[config.mk]
export PLATFORM = asap7
export DESIGN_NAME = radix_4_divider_using_controller
export DESIGN_NICKNAME = d
export VERILOG_FILES = /design/src/rtl/radix_4_divider_using_controller.sv
export SDC_FILE = /design/constraint.sdc
export NUM_CORES = 1
export LEC_CHECK = 0
export BUFFER_PORTS_ARGS = -buffer_cell BUFx2_ASAP7_75t_R
export CAP_MARGIN = 5
export CELL_PAD_IN_SITES_DETAIL_PLACEMENT = 0
export CELL_PAD_IN_SITES_GLOBAL_PLACEMENT = 1
export CORE_MARGIN = 0.5
export CORE_UTILIZATION = 37
export CORNER = WC
export CTS_CLUSTER_DIAMETER = 20
export DETAILED_ROUTE_END_ITERATION = 10
export GPL_TIMING_DRIVEN = 0
export PLACE_DENSITY = 0.67
export SYNTH_ARGS = -nofsm -noshare
export SYNTH_HDL_FRONTEND = slang
export SYNTH_SLANG_ARGS = --single-unit
[constraint.sdc]
# times in ps, capacitances in fF
create_clock -name clk -period 870 [get_ports clk]
set_input_delay 130.5 -clock clk [delete_from_list [all_inputs] [get_ports clk]]
set_output_delay 130.5 -clock clk [all_outputs]
set_load 3 [all_outputs]
[src/rtl/radix_4_divider_using_controller.sv]
// radix_4_divider_using_controller: start/done sequenced radix-4 restoring divider, 2 quotient bits per cycle.
// Define RADIX4_DIV_SIGNED_EN for two's-complement operands (truncation toward zero).
module radix_4_divider_using_controller #(
  parameter int N = 8
) (
  input  logic         clk,
  input  logic         rst,
  input  logic         start,
  input  logic [N-1:0] a_in,
  input  logic [N-1:0] b_in,
  output logic [N-1:0] quotient,
  output logic [N-1:0] remainder,
  output logic         done,
  output logic         busy,
  output logic         div_by_zero
);
  localparam int CW = $clog2(N/2);
  typedef enum logic [1:0] {IDLE, LOAD, ITER, RESULT} state_t;
  state_t state_q;
  logic [N-1:0] dvd_q, d_q, r_q, q_q, r_d, q_d, a_mag, b_mag, res_q, res_r;
  logic [N+1:0] d3_q, r_sh, sub;
  logic [CW-1:0] cnt_q;
  logic [1:0] qd;
`ifdef RADIX4_DIV_SIGNED_EN
  logic sq_q, sr_q;
  assign a_mag = a_in[N-1] ? ~a_in + 1'b1 : a_in;
  assign b_mag = b_in[N-1] ? ~b_in + 1'b1 : b_in;
  assign res_q = sq_q ? ~q_d + 1'b1 : q_d;
  assign res_r = sr_q ? ~r_d + 1'b1 : r_d;
`else
  assign a_mag = a_in;
  assign b_mag = b_in;
  assign res_q = q_d;
  assign res_r = r_d;
`endif
  assign busy = state_q != IDLE;
  // Partial remainder stays below d, so only N bits are stored; compares use N+2.
  always_comb begin
    r_sh = {r_q, dvd_q[N-1:N-2]};
    qd = r_sh >= d3_q ? 2'd3 : r_sh >= {1'b0, d_q, 1'b0} ? 2'd2 : r_sh >= {2'b0, d_q} ? 2'd1 : 2'd0;
    sub = qd == 2'd3 ? d3_q : qd == 2'd2 ? {1'b0, d_q, 1'b0} : qd == 2'd1 ? {2'b0, d_q} : '0;
    r_d = N'(r_sh - sub);
    q_d = {q_q[N-3:0], qd};
  end
  always_ff @(posedge clk) begin
    if (rst) begin
      state_q <= IDLE;
      dvd_q <= '0;
      d_q <= '0;
      d3_q <= '0;
      r_q <= '0;
      q_q <= '0;
      cnt_q <= '0;
      quotient <= '0;
      remainder <= '0;
      done <= 1'b0;
      div_by_zero <= 1'b0;
`ifdef RADIX4_DIV_SIGNED_EN
      sq_q <= 1'b0;
      sr_q <= 1'b0;
`endif
    end else begin
      done <= 1'b0;
      case (state_q)
        IDLE: if (start) state_q <= LOAD;
        LOAD: begin
          dvd_q <= a_mag;
          d_q <= b_mag;
          d3_q <= {2'b0, b_mag} + {1'b0, b_mag, 1'b0};
          r_q <= '0;
          q_q <= '0;
          cnt_q <= '0;
`ifdef RADIX4_DIV_SIGNED_EN
          sq_q <= a_in[N-1] ^ b_in[N-1];
          sr_q <= a_in[N-1];
`endif
          if (b_in == '0) begin
            state_q <= RESULT;
            quotient <= '1;
            remainder <= a_in;
            div_by_zero <= 1'b1;
            done <= 1'b1;
          end else state_q <= ITER;
        end
        ITER: begin
          r_q <= r_d;
          q_q <= q_d;
          dvd_q <= dvd_q << 2;
          cnt_q <= cnt_q + 1'b1;
          // Results are registered on the last iteration edge so done lands in RESULT.
          if (cnt_q == CW'(N/2-1)) begin
            state_q <= RESULT;
            quotient <= res_q;
            remainder <= res_r;
            div_by_zero <= 1'b0;
            done <= 1'b1;
          end
        end
        default: state_q <= IDLE;
      endcase
    end
  end
endmodule
# [Word-level counts from Yosys, hierarchy flattened]
# Cells that the tools add are included.
[word_totals] regBits=62 in_bits=19 output_inout_bits=19
[classes] n_addsub=3 magnitude_cmp=3 n_eq_ne=9 muxes=26 n_reduce_logical=6
[op_table] operator="$pmux 8 s2" n=4
[op_table] operator="$mux 8" n=7
[op_table] operator="$pmux 6 s2" n=1
[op_table] operator="$add 8x9->10" n=1
[op_table] operator="$ge 10x10->1" n=1
[op_table] operator="$ge 10x8->1" n=1
[op_table] operator="$ge 10x9->1" n=1
[op_table] operator="$eq 2x2->1 const B" n=4
[op_table] operator="$logic_not 8->1" n=1
[op_table] operator="$mux 2" n=4
[op_table] operator="$sub 8x8->8" n=1
[op_table] operator="$mux 1" n=6
[op_table] operator="$ne 2x2->1 const B" n=3
[op_table] operator="$pmux 2 s3" n=1
[op_table] operator="$eq 2x1->1 const B" n=2
[op_table] operator="$pmux 1 s2" n=2
[op_table] operator="$pmux 2 s2" n=1
[op_table] operator="$reduce_bool 2->1" n=2
[op_table] operator="$reduce_and 3->1" n=1
[op_table] operator="$add 2x1->2 const B" n=1
[op_table] operator="$logic_not 2->1" n=1
[op_table] operator="$reduce_and 2->1" n=1

# [Depth between registers and ports, before layout]
# Gate-level depths: netlist (run 1).
[depth] depth_word=11 mapped_depth=19 depth_no_buf=15

# [Worst setup path before layout (run 1)]
# No wires, ideal clock.
[synth_timing] path_type="reg-to-reg" start="register r_q[1]" end="register remainder[4]" setup_time_ps=8.2 arrival_time_ps=812.5 required_ps=861.8 slack_ps=49.3 stages_incl_launch_ff=20 n_path_buf=4 synth_period_minus_slack_ps=820.7 path_cell_list="DFFHQNx1 > INVx1 > BUFx3 > OA211x2 > OAI21x1 > AO32x1 > BUFx3 > BUFx6f > OA211x2 > AOI22x1 > INVx1 > FAx1 > AO221x1 > OA31x2 > AO33x2 > NAND2x1 > XNOR2x1 > AO21x1 > OA211x2 > BUFx3"
[synth_via] elab_chain_len=11 word_cells_on_any_way=15 cone_classes="add/sub (1); order compare (3); eq/ne (3); mux (8)"
[synth_lines] element="from (decl)" line_no="20" source="logic [N-1:0] dvd_q, d_q, r_q, q_q, r_d, q_d, a_mag, b_mag, res_q, res_r;"
[synth_lines] element="from (signal assigned)" line_no="86" source="r_q <= r_d;"
[synth_lines] element="$ge 10x8->1" line_no="40" source="qd = r_sh >= d3_q ? 2'd3 : r_sh >= {1'b0, d_q, 1'b0} ? 2'd2 : r_sh >= {2'b0, d_q} ? 2'd1 : 2'd0;"
[synth_lines] element="$mux 1" line_no="40"
[synth_lines] element="$mux 2 (2 in a row)" line_no="40"
[synth_lines] element="$eq 2x1->1" line_no="41" source="sub = qd == 2'd3 ? d3_q : qd == 2'd2 ? {1'b0, d_q, 1'b0} : qd == 2'd1 ? {2'b0, d_q} : '0;"
[synth_lines] element="$mux 8 (3 in a row)" line_no="41"
[synth_lines] element="$sub 8x8->8 (*)" line_no="42" source="r_d = N'(r_sh - sub);"
[synth_lines] element="$mux 8 (*)" line_no="91" source="if (cnt_q == CW'(N/2-1)) begin"
[synth_lines] element="$pmux 8 s2 (*)" line_no="64" source="case (state_q)"
[synth_lines] element="to (signal assigned)" line_no="80" source="remainder <= a_in;"
[synth_lines] element="to (signal assigned)" line_no="94" source="remainder <= res_r;"
[synth_lines] element="to (decl)" line_no="12" source="output logic [N-1:0] remainder,"
# Every way passes the cells marked *; elsewhere a longest branch is shown, timed or not. The select of a mux whose other input is x is not followed.
# A chain may end at the register's enable or synchronous reset.

# [Worst setup path in the final report (run 1)]
[layout_timing] start="register r_q[3]" end="register remainder[4]"
[layout_via] elab_chain_len=11 word_cells_on_any_way=15 cone_classes="add/sub (1); order compare (3); eq/ne (3); mux (8)"
[layout_lines] element="$ge 10x8->1" line_no="40"
[layout_lines] element="$mux 1" line_no="40"
[layout_lines] element="$mux 2" line_no="40"
[layout_lines] element="$mux 2 (*)" line_no="40"
[layout_lines] element="$eq 2x1->1" line_no="41"
[layout_lines] element="$mux 8 (2 in a row)" line_no="41"
[layout_lines] element="$mux 8 (*)" line_no="41"
[layout_lines] element="$sub 8x8->8 (*)" line_no="42"
[layout_lines] element="$mux 8 (*)" line_no="91"
[layout_lines] element="$pmux 8 s2 (*)" line_no="64"
# Marked as above.

==> results of run 1 <==
## kinds of logic after synthesis
family                   count (synthesis)  share of synthesized area
AO/OA/AOI/OAI                          182                      0.350
AND/OR/NAND/NOR                        128                      0.184
buffers and inverters                  118                      0.111
flip-flops                              61                      0.273
XOR/XNOR                                26                     0.0656
adder cells (fa/ha/maj)                  7                     0.0163
## worst reg2reg max path: cells and delay by family, from the launching register on
kind	cells	stage delay (ps)
flops	1	94
xor+xnor	2	72
compound gates	10	439
simple gates	1	20
fa+ha+maj	1	60
buf+inv	5	164
## timing repair
action,in CTS,in global routing
setup buffers,2,17
endpoints found under the setup margin,3,3
gates resized for setup,1,9
pin swaps,1,4
## routing by layer
metal,GRT usage,vias up,part of all wire
M4,0.0180,48,0.066
M3,0.170,228,0.47
M7,0,-,0
M6,0,0,0
M5,0.0239,0,0.026
M2,0.226,2733,0.43
M1,-,1933,-
## per-stage QoR
step / total power, mW / utilization / setup TNS [ps]
2_1_floorplan: 0.355 / - / 0
3_3_place_gp: 0.390 / 0.413 / -83.0
3_5_place_dp: 0.391 / 0.413 / -70.4
4_1_cts: 0.456 / 0.427 / 0
5_1_grt: 0.487 / 0.437 / -1.71
6_report: 0.469 / 0.437 / 0
## synth_stat cells (10+ instances only)
cell,count
DFFHQNx1,61
AOI21x1,16
OR3x1,19
OA21x2,25
AOI211x1,11
OR2x2,12
AO22x1,13
AND2x2,20
NOR2x1,10
OA211x2,46
AND3x1,13
NAND2x1,40
XNOR2x2,15
INVx1,63
BUFx2,43
AO21x1,32
## area by class of cell
class                      count  area [um^2]
fill                         877         96.2
multi-input combinational    343         40.3
sequential                    61         17.8
buffer                        52         4.36
timing repair buffer          54         4.02
inverter                      66         3.02
tap                           96         2.80
clock buffer                  12         1.87
clock inverter                 4        0.408
## sequential cells by signal, indices dropped and copies added, names as in the netlist
| signal | cells |
|---|---|
| cnt_q | 2 |
| quotient | 8 |
| state_q | 2 |
| dvd_q | 8 |
| remainder | 8 |
| r_q | 8 |
| done | 1 |
| div_by_zero | 1 |
| d_q | 8 |
| d3_q | 9 |
| q_q | 6 |
## worst paths after layout
check | start | end | slack [ps] | cells past startpoint
setup reg to reg | r_q[3]$_SDFFE_PP0P_ | remainder[4]$_SDFFE_PP0P_ | 25 | 19
setup / recovery | r_q[3]$_SDFFE_PP0P_ | remainder[4]$_SDFFE_PP0P_ | 25 | 19
hold / removal | a_in[0] | remainder[0]$_SDFFE_PP0P_ | 84 | 3
hold reg to reg | quotient[1]$_SDFFE_PP0P_ | quotient[1]$_SDFFE_PP0P_ | 88 | 1
## report_power, final
group	total [mW]	internal, mW	switching (mW)
logic	0.324	0.158	0.165
registers	0.0812	0.0743	0.00673
clock network	0.0639	0.0358	0.0280
==> flow_summary_export.csv, run 1 <==
group,metric,value,unit
status,status,"finished, final reports clean",
logic_synthesis,syn-num-nets,543,
critical_path,required,966,ps
cells_and_area,final_cells,688,
power_and_ir_drop,ir_worst_vdd,1930,uV
logic_synthesis,synth_largest_area_cell,"DFFHQNx1",
timing,min_period,845,ps
route,route.detailed.drc,0,
cells_and_area,most-common-layout-cells,"BUFx2, DFFHQNx1, INVx1",
route,vias_per_cell,7.18,
cts,cts.sinks,61,
grt,overflow,0,
logic_synthesis,yosys_warnings,1,
grt,grt_max_degree,13,
grt,grt_pass1_wl,2.32,mm
die,die_h,14.3,um
route,drtPass1Iterations,4,
placement,place_area,70.5,um^2
cells_and_area,diodes,0,
critical_path,max_stage_delay,94,ps
logic_synthesis,syn_area_per_cell,0.125,um^2
logic_synthesis,synth_area_leaders,"DFFHQNx1, OA211x2, NAND2x1",
timing,drv_slew,0,
cts,cts_inserted_buffers,9,
logic_synthesis,yosysUniqueCellTypes,42,
critical_path,start_kind,"register",
logic_synthesis,async_reset_ff_frac,0,
die,core,171,um^2
min_path,min_path_type,"in -> reg",
route,dr_total_vias,4942,
critical_path,crit_fanout,8,
timing,max_slew.worst_pin.slew,174,ps
placement,io_buffers,35,
grt,grt_usage,0.0900,
placement,gp_congestion,0.592,
cells_and_area,synthToLayoutAreaGrowth,14.5,%
cts,clkTransAtPathRegs,38,ps
die,dieArea,204,um^2
route,avgRoutedWirePerCell,2.18,um
die,rows,48,
route,wirelength_m2,651,um
timing,setup_viol,0,
power_and_ir_drop,p_leak,946,nW
logic_synthesis,yosysSeqAreaShare,0.273,
cells_and_area,final_nets,608,
critical_path,crit_top_cell,"OA211x2",
route,initialDrtViolationCount,103,
critical_path,cp-end-kind,"register",
placement,dp_slack,-32.9,ps
timing,holdWs,83.6,ps
critical_path,cpMaxStageDelayCell,"DFFHQNx1",
timing,clock_skew,8.37,ps
cts,clk_latency,94,ps
timing,final_hold_viol_count,0,
die,die_x,14.3,um
cells_and_area,fin_area,74.5,um^2
timing,max_slew_margin,0.457,
logic_synthesis,ys.flop_type,"DFFHQNx1",
logic_synthesis,ys_ff_latch,61,
critical_path,critical_path_buf_inv_count,5,
timing,setup_ws,24.8,ps
route,m3_length,711,um
placement,numPlacedInstances,653,
cts,cts_buffer_depth,2,
die,ios,38,
route,ant_nets,0,
logic_synthesis,syn-instance-count,522,
route,wl_m4,99,um
logic_synthesis,yosysTopAreaCellShare,0.273,
die,initial_core_util,0.381,
cts,root_buffer,"BUFx4",
placement,hpwl,1.16,mm
timing,clock.fmax,1180,MHz
cts,htreeDepth,3,
cells_and_area,drive_above_1_share,0.456,
route,wirelength,1.50,mm
cts,cts_hold_buf,0,
critical_path,critical_path_arrival,941,ps
critical_path,crit_type,"reg -> reg",
timing,finalCritPeriodShare,0.971,
cells_and_area,final_common_cell,"BUFx2",
cts,tritoncts,"done",
job,cap_viol_max_count,0,
logic_synthesis,netlist_area,65.1,um^2
critical_path,crit_family,"compound AO/OA/AOI/OAI gates",
power_and_ir_drop,p_per_area,6290,mW/mm^2
grt,grt_pass1_vias,4391,
critical_path,crit_chain,"BUFx12f, XNOR2x1, OA211x2, OAI21x1, AO32x1, BUFx3, BUFx6f, OA211x2, AOI22x1, INVx2, FAx1, AO221x1, OA31x2, AO33x2, NAND2x1, XNOR2x1, AO21x1, OA211x2, BUFx3",
Power figures use the tool's default switching activity.
==> run 2, diff against run 1 <==
==> constraint.sdc (replaced) <==
# times in ps, capacitances in fF
create_clock -name clk -period 1070 [get_ports clk]
set_input_delay 160.5 -clock clk [delete_from_list [all_inputs] [get_ports clk]]
set_output_delay 160.5 -clock clk [all_outputs]
set_load 3 [all_outputs]
==> run 2 against run 1 <==
  * Cell count down 2.8%
  * Sequential share of layout area grew 0.57 points
  * Clock skew shrank 0.55 ps
  * Critical path depth is the same
  * Clock-buffer cell count is the same
  * First-iteration DRC count grew 39%
  * Sequential cell count is the same
  * Via count fell by 1.9%
  * Global-route usage about the same
==> flow_summary_export.csv, run 2 (same netlist as run 1, synthesis figures left out) <==
group,metric,value,unit
placement,io_buffers,35,
timing,holdWs,88.5,ps
die,dieArea,204,um^2
route,dr_total_vias,4849,
critical_path,crit_type,"reg -> reg",
critical_path,critical_path_arrival,1006,ps
critical_path,cp-end-kind,"register",
cts,clkTransAtPathRegs,38,ps
power_and_ir_drop,internal_power,210,uW
critical_path,crit_chain,"INVx1, BUFx3, OA211x2, OAI21x1, AO32x1, BUFx3, BUFx6f, OA211x2, AOI22x1, INVx1, FAx1, AO221x1, OA31x2, AO33x2, NAND2x1, XNOR2x1, AO21x1, OA211x2, BUFx3",
cts,cts_buffer_depth,2,
route,wirelength_m2,657,um
route,m3_length,694,um
die,rows,48,
power_and_ir_drop,p_per_area,5070,mW/mm^2
critical_path,start_kind,"register",
timing,setup_viol,0,
placement,hpwl,1.16,mm
route,route.detailed.drc,0,
critical_path,required,1165,ps
power_and_ir_drop,combPwrFrac,0.679,
job,cap_viol_max_count,0,
cts,cts_inserted_buffers,9,
grt,grt_pass1_vias,4374,
critical_path,rrSetupSlack,159,ps
die,die_x,14.3,um
route,ant_nets,0,
power_and_ir_drop,p_leak,908,nW
cells_and_area,n_fill_cell,864,
cells_and_area,synthToLayoutAreaGrowth,11.7,%
timing,min_period,911,ps
cts,htreeDepth,3,
cts,cts_setup_buffers,0,
route,avgRoutedWirePerCell,2.21,um
die,die_h,14.3,um
critical_path,crit_family,"compound AO/OA/AOI/OAI gates",
cts,clk_latency,93,ps
timing,max_slew.worst_pin.slew,174,ps
placement,numPlacedInstances,653,
cells_and_area,diodes,0,
route,wl_m4,93,um
timing,clock_skew,7.82,ps
power_and_ir_drop,ir_worst_vdd,1540,uV
route,wirelength,1.48,mm
min_path,min_path_type,"reg -> reg",
cells_and_area,largest_reg_flops,9,
route,drtPass1Iterations,3,
power_and_ir_drop,swShare,0.429,
cts,cts_resized,0,
status,status,"finished, final reports clean",
cts,root_buffer,"BUFx4",
grt,overflow,0,
timing,setup_ws,159,ps
cts,tritoncts,"done",
cells_and_area,drive_above_1_share,0.424,
power_and_ir_drop,finalPower,369,uW
critical_path,critical_path_buf_inv_count,6,
cells_and_area,top_register,"d3_q",
timing,drv_slew,0,
timing,finalCritPeriodShare,0.851,
critical_path,crit_fanout,10,
power_and_ir_drop,p_clk_frac,0.141,
placement,place_area,70.5,um^2
timing,max_slew_margin,0.456,
cells_and_area,final_common_cell,"BUFx2",
cells_and_area,fin_area,72.8,um^2
route,vias_per_cell,7.25,
critical_path,max_stage_delay,112,ps
cts,cts_hold_buf,0,
cells_and_area,final_nets,589,
die,initial_core_util,0.381,
timing,clock.fmax,1100,MHz
power_and_ir_drop,seq_power_share,0.181,
cells_and_area,final_core_utilization,0.426,
timing,rsz0062_at_grt,"false",
die,core,171,um^2
die,ios,38,
placement,gp_congestion,0.592,
cts,cts.sinks,61,
critical_path,cpMaxStageDelayCell,"DFFHQNx1",
timing,fin_tns_setup,0,ps
timing,final_hold_viol_count,0,
cells_and_area,final_cells,669,
grt,grt_max_degree,13,
cells_and_area,most-common-layout-cells,"BUFx2, INVx1, DFFHQNx1",
power_and_ir_drop,switching_power,158,uW
route,initialDrtViolationCount,143,
placement,dp_slack,167,ps
grt,grt_pass1_wl,2.31,mm
grt,grt_usage,0.0899,
run 2: cell types whose count changed in the layout (fill, tap and decap cells not counted), sizes merged:
cell  previous run  this run
BUF            118        99
run 2: power by group through the flow:
stage,clock network [mW],logic [mW],registers (mW)
5_1_grt,0.0544,0.262,0.0669
2_1_floorplan,0,0.221,0.0675
6_report,0.0519,0.251,0.0667
4_1_cts,0.0528,0.250,0.0666
3_5_place_dp,0,0.249,0.0688
3_3_place_gp,0,0.248,0.0688
run 2: per-layer routing:
metal / up-vias / track usage / share of wire
M4: 44 / 0.0180 / 0.063
M6: 0 / 0 / 0
M3: 234 / 0.170 / 0.47
M1: 1894 / - / -
M5: 0 / 0.0239 / 0.024
M2: 2677 / 0.226 / 0.44
M7: - / 0 / 0
run 2: worst paths after layout:
path                                          startpoint                         to  cells after the start
worst max-delay path                 r_q[1]$_SDFFE_PP0P_  remainder[4]$_SDFFE_PP0P_                     19
worst min-delay path            quotient[1]$_SDFFE_PP0P_   quotient[1]$_SDFFE_PP0P_                      1
worst max register to register       r_q[1]$_SDFFE_PP0P_  remainder[4]$_SDFFE_PP0P_                     19
worst min register to register  quotient[1]$_SDFFE_PP0P_   quotient[1]$_SDFFE_PP0P_                      1
run 2: final cells by class:
type | instances | area [um^2] | area share
multi-input combinational | 343 | 40.1 | 0.551
buffer | 52 | 4.30 | 0.0591
sequential | 61 | 17.8 | 0.244
clock inverter | 4 | 0.408 | 0.00561
clock buffer | 12 | 1.87 | 0.0257
tap | 96 | 2.80 | 0.0385
timing repair buffer | 35 | 2.55 | 0.0351
inverter | 66 | 2.95 | 0.0405
run 2: worst reg2reg max path: cells and delay by family (launching register included):
family,cells,stage delay (ps)
XOR/XNOR,1,37
AND/OR/NAND/NOR,1,21
buffers and inverters,6,218
AO/OA/AOI/OAI,10,447
flip-flops,1,112
adder cells (fa/ha/maj),1,80
